<file path="config.mk">
export PLATFORM = asap7
export DESIGN_NAME = sipo_rx_ctrl
export DESIGN_NICKNAME = d
export VERILOG_FILES = /design/src/rtl/sipo_rx_ctrl.sv
export SDC_FILE = /design/constraint.sdc
export NUM_CORES = 1
export LEC_CHECK = 0
export BUFFER_PORTS_ARGS = -buffer_cell BUFx4_ASAP7_75t_R
export CORE_ASPECT_RATIO = 0.7
export CORE_UTILIZATION = 40
export CORNER = WC
export DETAILED_ROUTE_END_ITERATION = 7
export MAX_ROUTING_LAYER = M5
export PLACE_DENSITY = 0.66
export SLEW_MARGIN = 20
export SYNTH_ARGS = -nofsm -noshare
export SYNTH_HDL_FRONTEND = slang
export SYNTH_SLANG_ARGS = --single-unit
</file>
<file path="constraint.sdc">
# times in ps, capacitances in fF
create_clock -name clk -period 430 [get_ports clk]
set_input_delay 21.5 -clock clk [delete_from_list [all_inputs] [get_ports clk]]
set_output_delay 21.5 -clock clk [all_outputs]
set_load 5 [all_outputs]
</file>
<file path="src/rtl/sipo_rx_ctrl.sv">
// sipo_rx_ctrl: serial-frame receive controller driving an external sipo_reg.
// Detects a start bit, samples each bit at mid-period, strobes the shift
// register once per data bit, checks the stop bit and hands the assembled
// word to the consumer through a valid/ready holding register.
// Optional even-parity bit between data and stop: define SIPO_RX_PARITY_EN.
module sipo_rx_ctrl #(
  parameter int WIDTH        = 8,
  parameter int CLKS_PER_BIT = 16
) (
  input  logic             clk,
  input  logic             rst,
  input  logic             rx_in,
  output logic             sipo_shift_en,
  output logic             sipo_bit,
  input  logic [WIDTH-1:0] sipo_data,
  output logic [WIDTH-1:0] frame_data,
  output logic             frame_valid,
  input  logic             frame_ready,
  output logic             frame_err,
  output logic             overrun,
  output logic             busy
);

  localparam int CNT_W = $clog2(CLKS_PER_BIT);
  localparam int IDX_W = $clog2(WIDTH + 1);
  localparam logic [CNT_W-1:0] HALF_M1  = CNT_W'(CLKS_PER_BIT / 2 - 1);
  localparam logic [CNT_W-1:0] FULL_M1  = CNT_W'(CLKS_PER_BIT - 1);
  localparam logic [IDX_W-1:0] LAST_IDX = IDX_W'(WIDTH - 1);

  generate
    if (WIDTH < 4) begin : g_bad_width
      $error("sipo_rx_ctrl: WIDTH must be >= 4");
    end
    if (CLKS_PER_BIT < 4 || (CLKS_PER_BIT % 2) != 0) begin : g_bad_cpb
      $error("sipo_rx_ctrl: CLKS_PER_BIT must be >= 4 and even");
    end
  endgenerate

`ifdef SIPO_RX_PARITY_EN
  typedef enum logic [2:0] {S_IDLE, S_START, S_DATA, S_PARITY, S_STOP} state_e;
`else
  typedef enum logic [2:0] {S_IDLE, S_START, S_DATA, S_STOP} state_e;
`endif

  state_e           state_q, state_d;
  logic             sync1_q, sync1_d;
  logic             rx_s_q, rx_s_d;
  logic [1:0]       fill_q, fill_d;   // marks when rx_s_q holds a real line sample
  logic             prev_q, prev_d;   // previous rx_s was a genuine high
  logic [CNT_W-1:0] cnt_q, cnt_d;
  logic [IDX_W-1:0] idx_q, idx_d;
  logic             shift_en_q, shift_en_d;
  logic             bit_q, bit_d;
  logic [WIDTH-1:0] fdata_q, fdata_d;
  logic             fvalid_q, fvalid_d;
  logic             ferr_q, ferr_d;
  logic             ovr_q, ovr_d;
  logic             busy_q, busy_d;
  logic             parity_bad;

`ifdef SIPO_RX_PARITY_EN
  logic par_q, par_d;
  assign parity_bad = (^sipo_data) ^ par_q;
`else
  assign parity_bad = 1'b0;
`endif

  // Next-state: synchronizer, bit timing FSM, holding register and handshake
  always_comb begin
    sync1_d    = rx_in;
    rx_s_d     = sync1_q;
    fill_d     = {fill_q[0], 1'b1};
    // Reset values of the synchronizer look like a high line; only arm on real samples
    prev_d     = fill_q[1] & rx_s_q;
    state_d    = state_q;
    cnt_d      = cnt_q;
    idx_d      = idx_q;
    shift_en_d = 1'b0;
    bit_d      = bit_q;
    fdata_d    = fdata_q;
    fvalid_d   = fvalid_q;
    ferr_d     = ferr_q;
    ovr_d      = ovr_q;
`ifdef SIPO_RX_PARITY_EN
    par_d      = par_q;
`endif
    if (fvalid_q && frame_ready) fvalid_d = 1'b0;

    case (state_q)
      S_IDLE: begin
        if (prev_q && !rx_s_q) begin
          cnt_d   = HALF_M1;
          state_d = S_START;
        end
      end
      S_START: begin
        if (cnt_q != '0) cnt_d = cnt_q - 1'b1;
        else if (rx_s_q) state_d = S_IDLE;      // glitch, not a start bit
        else begin
          cnt_d   = FULL_M1;
          idx_d   = '0;
          state_d = S_DATA;
        end
      end
      S_DATA: begin
        if (cnt_q != '0) cnt_d = cnt_q - 1'b1;
        else begin
          shift_en_d = 1'b1;
          bit_d      = rx_s_q;
          idx_d      = idx_q + 1'b1;
          cnt_d      = FULL_M1;
`ifdef SIPO_RX_PARITY_EN
          if (idx_q == LAST_IDX) state_d = S_PARITY;
`else
          if (idx_q == LAST_IDX) state_d = S_STOP;
`endif
        end
      end
`ifdef SIPO_RX_PARITY_EN
      S_PARITY: begin
        if (cnt_q != '0) cnt_d = cnt_q - 1'b1;
        else begin
          par_d   = rx_s_q;
          cnt_d   = FULL_M1;
          state_d = S_STOP;
        end
      end
`endif
      S_STOP: begin
        if (cnt_q != '0) cnt_d = cnt_q - 1'b1;
        else begin
          fdata_d  = sipo_data;
          fvalid_d = 1'b1;
          ferr_d   = ~rx_s_q | parity_bad;
          // Same-cycle transfer frees the slot, so only an unaccepted frame overruns
          if (fvalid_q && !frame_ready) ovr_d = 1'b1;
          state_d  = S_IDLE;
        end
      end
      default: state_d = S_IDLE;
    endcase

    busy_d = (state_d != S_IDLE);
  end

  // State and output registers, synchronous active-high reset
  always_ff @(posedge clk) begin
    if (rst) begin
      state_q    <= S_IDLE;
      sync1_q    <= 1'b1;
      rx_s_q     <= 1'b1;
      fill_q     <= '0;
      prev_q     <= 1'b0;
      cnt_q      <= '0;
      idx_q      <= '0;
      shift_en_q <= 1'b0;
      bit_q      <= 1'b0;
      fdata_q    <= '0;
      fvalid_q   <= 1'b0;
      ferr_q     <= 1'b0;
      ovr_q      <= 1'b0;
      busy_q     <= 1'b0;
`ifdef SIPO_RX_PARITY_EN
      par_q      <= 1'b0;
`endif
    end else begin
      state_q    <= state_d;
      sync1_q    <= sync1_d;
      rx_s_q     <= rx_s_d;
      fill_q     <= fill_d;
      prev_q     <= prev_d;
      cnt_q      <= cnt_d;
      idx_q      <= idx_d;
      shift_en_q <= shift_en_d;
      bit_q      <= bit_d;
      fdata_q    <= fdata_d;
      fvalid_q   <= fvalid_d;
      ferr_q     <= ferr_d;
      ovr_q      <= ovr_d;
      busy_q     <= busy_d;
`ifdef SIPO_RX_PARITY_EN
      par_q      <= par_d;
`endif
    end
  end

  assign sipo_shift_en = shift_en_q;
  assign sipo_bit      = bit_q;
  assign frame_data    = fdata_q;
  assign frame_valid   = fvalid_q;
  assign frame_err     = ferr_q;
  assign overrun       = ovr_q;
  assign busy          = busy_q;

endmodule

</file>
==> impl_metrics.env, run 1 <==
export IMPL_run_status="finished clean"
export IMPL_nets=185
export IMPL_min_period_ps=391
export IMPL_layout_setup_ws_ps=39.0
export IMPL_worstPathArrival_ps=445
export IMPL_vias=1179
export IMPL_die_area_um2=78.3
export IMPL_finalSetupViolCount=0
export IMPL_cp_start_kind="register"
export IMPL_synth_adder_area_share_pct=0
export IMPL_grt_pass1_wl_um=489
export IMPL_fin_util_pct=51.7
export IMPL_synth_seq_cells=29
export IMPL_clockBufferDepth=2
export IMPL_synthFlopType="DFFHQNx1"
export IMPL_finalWirelength_um=297
export IMPL_die_y_um=7.71
export IMPL_timing_rr_start="cnt_q[1]$_SDFFE_PP0P_"
export IMPL_drtIter0Drc=20
export IMPL_overflow=0
export IMPL_whs_path_depth=2
export IMPL_hold_viol=0
export IMPL_grt_pass1_vias=1167
export IMPL_ir_drop_uv=1580
export IMPL_synth_net_count=158
export IMPL_synthArstFlopShare_pct=0
export IMPL_drc_errors=0
export IMPL_cts_root_buf="BUFx2"
export IMPL_finalClockSkew_ps=5.80
export IMPL_hpwl_um=224
export IMPL_cts_buffers=5
export IMPL_path_max_fanout=11
export IMPL_place_congestion=0.606
export IMPL_slowest_stage="DFFHQNx1"
export IMPL_cts_clk_slew_worst_paths_ps=43
export IMPL_fillCellCount=235
export IMPL_synth_simple_gate_area_share_pct=19.4
export IMPL_grt_max_degree=17
export IMPL_r2r_cells=6
export IMPL_tns_ps=0
export IMPL_power_density_nw_per_um2=5070
export IMPL_end_kind="register"
export IMPL_syn_inst=146
export IMPL_timing_critical_path_buf_inv=1
export IMPL_critPathRequiredTime_ps=484
export IMPL_slowest_delay_ps=110
export IMPL_die_x_um=10.2
export IMPL_max_slew_margin_pct=52.6
export IMPL_synth_cell_type_count=27
export IMPL_synth_comb_area_leader="compound AO/OA/AOI/OAI gates"
export IMPL_finalCritPeriodShare_pct=90.9
export IMPL_pre_cts_ws_ps=59.4
export IMPL_min_path_type="in -> reg"
export IMPL_synth_compound_area_share_pct=19.8
export IMPL_drtAntennaViolNets=0
export IMPL_num_io_pins=26
export IMPL_core_area_um2=43.7
export IMPL_critical_path_cell_count=6
export IMPL_cts_setup_buffers=0
export IMPL_drv_slew=0
export IMPL_fp_row_count=20
export IMPL_routedWlPerCell_um=1.39
export IMPL_drive_gt1_share_pct=42.5
export IMPL_htreeDepth=2
export IMPL_totalPowerFinal_mw=0.115
export IMPL_grt_usage_pct=6.52
export IMPL_antenna_cells=0
export IMPL_initial_core_util_pct=42.6
export IMPL_leakage_nw=339
export IMPL_tightest_slew_ps=152
export IMPL_syn_avg_cell_area_um2=0.128
export IMPL_hold_ws_ps=4.36
export IMPL_yosys_warnings=1
export IMPL_drt_pass1_iter_count=3
export IMPL_synth_area_um2=18.6
export IMPL_rsz0062_at_grt="false"
export IMPL_crit_chain="AND4x2 > AND2x2 > NAND2x1 > OR3x1 > AOI21x1 > BUFx2"
export IMPL_synth_xor_area_share_pct=1.72
export IMPL_syn_to_final_growth_pct=21.4
export IMPL_viasPerCell=5.51
export IMPL_cp_top_family="simple AND/OR/NAND/NOR gates"
export IMPL_fmax_mhz=2560
export IMPL_clk_latency_ps=72
export IMPL_cp_startpoint="cnt_q[1]$_SDFFE_PP0P_"
export IMPL_crit_type="reg -> reg"
export IMPL_hp_start="sipo_data[3]"
export IMPL_drv_cap=0
export IMPL_cts_tree="built"
export IMPL_ys_seq_area_share_pct=45.4
export IMPL_cts_sinks=29
export IMPL_numPortBuffers=25
[metrics by stage]
stage | cells | cell area, µm²
floorplan | 146 | 18.6
global route | 214 | 22.6
finish | 214 | 22.6
global placement | 196 | 21.1
detailed placement | 196 | 21.1
CTS | 208 | 22.2
[report_power, final]
| group | switching [mW] | internal [mW] |
|---|---|---|
| clock | 0.0210 | 0.0234 |
| sequential | 0.000513 | 0.0630 |
| combinational | 0.00271 | 0.00373 |
[cell usage after synthesis (2+ instances only)]
| cell type | number | share of area, % |
|---|---|---|
| NOR2x1 | 5 | 2.3 |
| OR2x2 | 3 | 1.4 |
| NAND2x1 | 10 | 4.7 |
| OA211x2 | 11 | 6.9 |
| OR3x1 | 9 | 4.2 |
| BUFx2 | 14 | 5.5 |
| AND2x2 | 3 | 1.4 |
| BUFx3 | 2 | 0.94 |
| BUFx6f | 2 | 1.6 |
| DFFHQNx1 | 29 | 45 |
| OA21x2 | 4 | 2.2 |
| OAI21x1 | 2 | 1.3 |
| INVx1 | 23 | 5.4 |
| AOI21x1 | 3 | 1.9 |
| AND3x1 | 4 | 1.9 |
| AO21x1 | 11 | 5.2 |
[final timing paths]
check	endpoint	slack [ps]
worst max-delay path	overrun$_SDFFE_PP0P_	39
worst min-delay path	frame_data[3]$_SDFFE_PP0P_	4
worst min register to register	rx_s_q$_SDFF_PP1_	69
worst max register to register	overrun$_SDFFE_PP0P_	39
[flip-flops by register name, indices dropped and copies added (netlist names)]
register	cells
frame_data	8
cnt_q	4
idx_q	4
fill_q	2
state_q	2
busy	1
frame_err	1
frame_valid	1
overrun	1
prev_q	1
rx_s_d	1
rx_s_q	1
sipo_bit	1
sipo_shift_en	1
[cell usage in the layout, fill, tap and decap left out]
cell,instances
INVx2,1
OA211x2,11
BUFx10,1
OR3x1,9
BUFx4,25
BUFx2,18
AOI211x1,1
AO32x1,1
XNOR2x2,1
AND2x2,3
NOR2x1,5
OAI21x1,2
NAND2x1,10
DFFHQNx1,29
NOR3x1,1
AND2x4,1
OR4x1,1
OA21x2,4
AND4x2,1
BUFx4f,2
OR2x4,1
AOI21x1,3
AO21x1,11
INVx1,23
AND3x1,4
XOR2x2,1
OR2x2,3
AO221x2,1
[kinds of logic after synthesis]
| group | count (synthesis) |
|---|---|
| AO/OA/AOI/OAI | 34 |
| flip-flops | 29 |
| AND/OR/NAND/NOR | 39 |
| XOR/XNOR | 2 |
| buffers and inverters | 42 |
[timing repair]
action / in CTS / in global routing
gates resized for setup: 0 / 0
hold buffers: 4 / 6
hold endpoints to repair: 9 / 6
[layer usage]
layer	up-vias	routed length, µm	global-route usage [%]
M7	-	0	-
M6	0	0	-
M5	0	12	1.56
M4	21	22	2.97
M3	43	126	8.56
M2	598	136	11.6
M1	517	-	-
[area by class of cell]
cell class | instances | area, µm² | area share [%]
well taps | 40 | 1.17 | 5.16
repair buffers | 38 | 3.50 | 15.5
flip-flops and latches | 29 | 8.46 | 37.4
multi-input cells | 75 | 7.63 | 33.7
inverters | 24 | 1.06 | 4.71
clock buffers | 8 | 0.802 | 3.55
Note: power is estimated with default switching activity, not from simulation.
==> run 2, diff against run 1 <==
PLACE_DENSITY = 0.67   (was 0.66)
==> impl_metrics.env, run 2 (synthesis results as in run 1) <==
export IMPL_run_status="finished clean"
export IMPL_drt_m2_wl_um=135
export IMPL_clockBufferDepth=2
export IMPL_totalPowerFinal_mw=0.106
export IMPL_layout_setup_ws_ps=37.6
export IMPL_clk_latency_ps=72
export IMPL_final_cell_area_um2=22.5
export IMPL_tns_ps=0
export IMPL_slowest_stage="DFFHQNx1"
export IMPL_drv_slew=0
export IMPL_power_switching_mw=0.0242
export IMPL_power_internal_mw=0.0820
export IMPL_min_period_ps=392
export IMPL_htreeDepth=2
export IMPL_finalWirelength_um=301
export IMPL_ir_drop_uv=1570
export IMPL_layout_common_cells="29 x DFFHQNx1, 25 x BUFx4, 23 x INVx1"
export IMPL_slowest_delay_ps=111
export IMPL_viasPerCell=5.65
export IMPL_die_x_um=10.2
export IMPL_pre_cts_ws_ps=46.8
export IMPL_antenna_cells=0
export IMPL_seq_power_share_pct=59.8
export IMPL_timing_critical_path_buf_inv=1
export IMPL_cts_clk_slew_worst_paths_ps=40
export IMPL_die_y_um=7.71
export IMPL_drtAntennaViolNets=0
export IMPL_fillCellCount=233
export IMPL_grt_pass1_wl_um=507
export IMPL_num_io_pins=26
export IMPL_die_area_um2=78.3
export IMPL_cts_hold_buf=4
export IMPL_finalCritPeriodShare_pct=91.3
export IMPL_route_m4_wl_um=25
export IMPL_vias=1215
export IMPL_cts_root_buf="BUFx2"
export IMPL_drtIter0Drc=31
export IMPL_fp_row_count=20
export IMPL_pwr_share_clk_pct=33.7
export IMPL_end_kind="register"
export IMPL_final_common_cell="DFFHQNx1"
export IMPL_drc_errors=0
export IMPL_core_area_um2=43.7
export IMPL_drv_cap=0
export IMPL_power_density_nw_per_um2=4730
export IMPL_fmax_mhz=2550
export IMPL_numPortBuffers=25
export IMPL_nets=186
export IMPL_initial_core_util_pct=42.6
export IMPL_drt_pass1_iter_count=3
export IMPL_cts_buffers=5
export IMPL_routedWlPerCell_um=1.40
export IMPL_path_max_fanout=11
export IMPL_overflow=0
export IMPL_place_congestion=0.570
export IMPL_m3_length_um=123
export IMPL_finalClockSkew_ps=6.38
export IMPL_max_slew_margin_pct=53.2
export IMPL_grt_max_degree=17
export IMPL_largest_reg_flops=8
export IMPL_crit_chain="AND4x2 > AND2x2 > NAND2x1 > OR3x1 > AOI21x1 > BUFx2"
export IMPL_crit_type="reg -> reg"
export IMPL_finalSetupViolCount=0
export IMPL_grt_pass1_vias=1169
export IMPL_hpwl_um=216
export IMPL_cts_resized=0
export IMPL_grt_usage_pct=6.68
export IMPL_syn_to_final_growth_pct=20.8
export IMPL_cts_setup_buffers=0
export IMPL_cp_start_kind="register"
export IMPL_min_path_type="in -> reg"
export IMPL_multi_input_area_um2=7.63
export IMPL_seq_area_um2=8.46
export IMPL_rsz0062_at_grt="false"
export IMPL_drive_gt1_share_pct=42.9
export IMPL_tightest_slew_ps=150
export IMPL_critPathRequiredTime_ps=484
export IMPL_fin_util_pct=51.5
export IMPL_switching_share_pct=22.7
export IMPL_cts_sinks=29
export IMPL_hold_viol=0
export IMPL_leakage_nw=335
export IMPL_cts_tree="built"
export IMPL_p_comb_share_pct=6.6
export IMPL_placed_cell_area_um2=21.0
export IMPL_worstPathArrival_ps=447
export IMPL_cp_top_family="simple AND/OR/NAND/NOR gates"
-- run 2: cell type report --
type / instances / area share [%]
clock buffer: 7 / 2.46
clock inverter: 1 / 0.324
inverter: 24 / 4.73
multi-input combinational: 75 / 33.9
sequential: 29 / 37.6
tap: 40 / 5.18
timing repair buffer: 39 / 15.9
-- run 2: path summary, 6_finish.rpt --
| check | from | to | slack [ps] | depth (start not counted) |
|---|---|---|---|---|
| worst max-delay path | cnt_q[1]$_SDFFE_PP0P_ | overrun$_SDFFE_PP0P_ | 38 | 6 |
| worst min-delay path | rst | cnt_q[3]$_SDFFE_PP0P_ | 10 | 3 |
| worst max register to register | cnt_q[1]$_SDFFE_PP0P_ | overrun$_SDFFE_PP0P_ | 38 | 6 |
| worst min register to register | rx_s_d$_SDFF_PP1_ | rx_s_q$_SDFF_PP1_ | 68 | 1 |
-- run 2: per-stage QoR --
stage	hold WS, ps	std cells
2_1_floorplan	33.7	146
3_3_place_gp	68.1	195
3_5_place_dp	69.0	195
4_1_cts	2.57	207
5_1_grt	8.69	215
6_report	9.77	215
-- run 2: metal layers --
layer / vias to the layer above / global-route usage, % / part of all wire [%]
M7: - / - / 0
M6: 0 / - / 0
M5: 0 / 1.34 / 5.3
M4: 22 / 3.13 / 8.3
M3: 54 / 8.23 / 41
M2: 620 / 12.7 / 45
M1: 519 / - / -
-- run 2: worst min-delay path, cell delays in order --
cell     delay (ps)
BUFx2            19
BUFx4            47
AOI21x1          18
-- run 2: power by group through the flow --
stage	registers [mW]	clock network, mW	logic [mW]
global placement	0.0663	0	0.00559
finish	0.0636	0.0359	0.00699
global route	0.0636	0.0390	0.00732
floorplan	0.0661	0	0.00336
CTS	0.0636	0.0367	0.00605
detailed placement	0.0663	0	0.00566
==> run 3, diff against run 2 <==
CTS_BUF_LIST = BUFx4_ASAP7_75t_R BUFx8_ASAP7_75t_R   (was not set)
clock period = 445 ps   (was 430 ps; I/O delays follow)
==> impl_metrics.env, run 3 (synthesis results as in run 1) <==
export IMPL_run_status="finished clean"
export IMPL_final_common_cell="BUFx4"
export IMPL_leakage_nw=331
export IMPL_timing_rr_start="cnt_q[1]$_SDFFE_PP0P_"
export IMPL_grt_pass1_vias=1152
export IMPL_cts_root_buf="BUFx4"
export IMPL_power_density_nw_per_um2=4940
export IMPL_antenna_cells=0
export IMPL_numPortBuffers=25
export IMPL_finalCritPeriodShare_pct=95.8
export IMPL_drtAntennaViolNets=0
export IMPL_m3_length_um=124
export IMPL_die_y_um=7.71
export IMPL_min_period_ps=426
export IMPL_drv_slew=0
export IMPL_finalClockSkew_ps=4.59
export IMPL_hp_start="sipo_data[4]"
export IMPL_drive_gt1_share_pct=40.5
export IMPL_num_io_pins=26
export IMPL_routedWlPerCell_um=1.44
export IMPL_hold_viol=0
export IMPL_overflow=0
export IMPL_cts_clk_slew_worst_paths_ps=31
export IMPL_critPathRequiredTime_ps=506
export IMPL_htreeDepth=2
export IMPL_drtIter0Drc=12
export IMPL_hpwl_um=229
export IMPL_grt_pass1_wl_um=489
export IMPL_syn_to_final_growth_pct=18.9
export IMPL_drc_errors=0
export IMPL_min_path_type="in -> reg"
export IMPL_die_x_um=10.2
export IMPL_path_max_fanout=12
export IMPL_worstPathArrival_ps=487
export IMPL_dpl_cell_count=194
export IMPL_core_area_um2=43.7
export IMPL_tns_ps=0
export IMPL_drt_m2_wl_um=135
export IMPL_cts_sinks=29
export IMPL_finalSetupViolCount=0
export IMPL_drt_pass1_iter_count=2
export IMPL_layout_common_cells="30 x BUFx4, 29 x DFFHQNx1, 23 x INVx1"
export IMPL_cts_tree="built"
export IMPL_top_layer="M5"
export IMPL_nets=179
export IMPL_fmax_mhz=2350
export IMPL_rsz0062_at_grt="false"
export IMPL_clockBufferDepth=2
export IMPL_fp_row_count=20
export IMPL_largest_reg_flops=8
export IMPL_viasPerCell=5.83
export IMPL_die_area_um2=78.3
export IMPL_ir_drop_uv=1570
export IMPL_cp_startpoint="cnt_q[1]$_SDFFE_PP0P_"
export IMPL_grt_usage_pct=6.59
export IMPL_initial_core_util_pct=42.6
export IMPL_grt_max_degree=17
export IMPL_fin_util_pct=50.6
export IMPL_cp_start_kind="register"
export IMPL_route_m4_wl_um=25
export IMPL_drv_cap=0
export IMPL_finalWirelength_um=300
export IMPL_max_slew_margin_pct=53.2
export IMPL_clk_latency_ps=78
export IMPL_tightest_slew_ps=150
export IMPL_end_kind="register"
export IMPL_final_cells=208
export IMPL_crit_type="reg -> reg"
export IMPL_place_congestion=0.572
export IMPL_vias=1213
export IMPL_cts_buffers=5
-- run 3: cell count changes in the layout (fill, tap and decap cells not counted) --
| cell | change |
|---|---|
| BUFx4 | +5 |
| INVx5 | +1 |
| BUFx2 | -13 |
| INVx4 | +1 |
| BUFx4f | -1 |
-- run 3: repair_timing --
| action | in CTS | in global routing |
|---|---|---|
| hold buffers | 4 | 2 |
| setup buffers | 0 | 0 |
| hold endpoints to repair | 9 | 2 |
| gates resized for setup | 0 | 0 |
-- run 3: worst paths after layout --
check | end | slack (ps) | cells after the start
worst max-delay path | overrun$_SDFFE_PP0P_ | 19 | 6
worst min-delay path | frame_data[4]$_SDFFE_PP0P_ | 4 | 2
worst max register to register | overrun$_SDFFE_PP0P_ | 19 | 6
worst min register to register | rx_s_q$_SDFF_PP1_ | 69 | 1
-- run 3: per-layer routing --
layer / vias to the layer above / track usage [%]
M1: 505 / -
M2: 627 / 11.7
M3: 60 / 8.35
M4: 21 / 3.07
M5: 0 / 2.01
M6: 0 / -
M7: - / -
-- run 3: stage by stage --
step / hold WS (ps) / power [mW] / setup slack, ps / area [µm²]
after CTS: 1.80 / 0.110 / 24.0 / 22.0
after detailed placement: 69.0 / 0.0695 / 49.1 / 20.9
after floorplan: 34.4 / 0.0672 / 86.3 / 18.6
after global routing: 0.373 / 0.113 / 11.9 / 22.1
final: 3.85 / 0.109 / 18.6 / 22.1
after global placement: 67.6 / 0.0694 / 58.3 / 20.9
-- run 3: final cells by class --
class	instances	area (µm²)
fillers	224	21.6
clock inverters	3	0.262
multi-input cells	75	7.63
inverters	24	1.06
repair buffers	32	3.06
flip-flops and latches	29	8.46
clock buffers	5	0.510
well taps	40	1.17
-- run 3: where the power goes --
part	leakage (nW)	switching (mW)	internal [mW]
Combinational	243	0.00254	0.00322
Clock	12.5	0.0231	0.0186
Sequential	75.5	0.000517	0.0611
Total	331	0.0261	0.0830
-- run 3: worst max-delay path, cell delays in order, from the launching register on --
cell      delay [ps]
DFFHQNx1         107
AND4x2            74
AND2x2            62
NAND2x1           57
OR3x1             58
AOI21x1           18
BUFx2             30
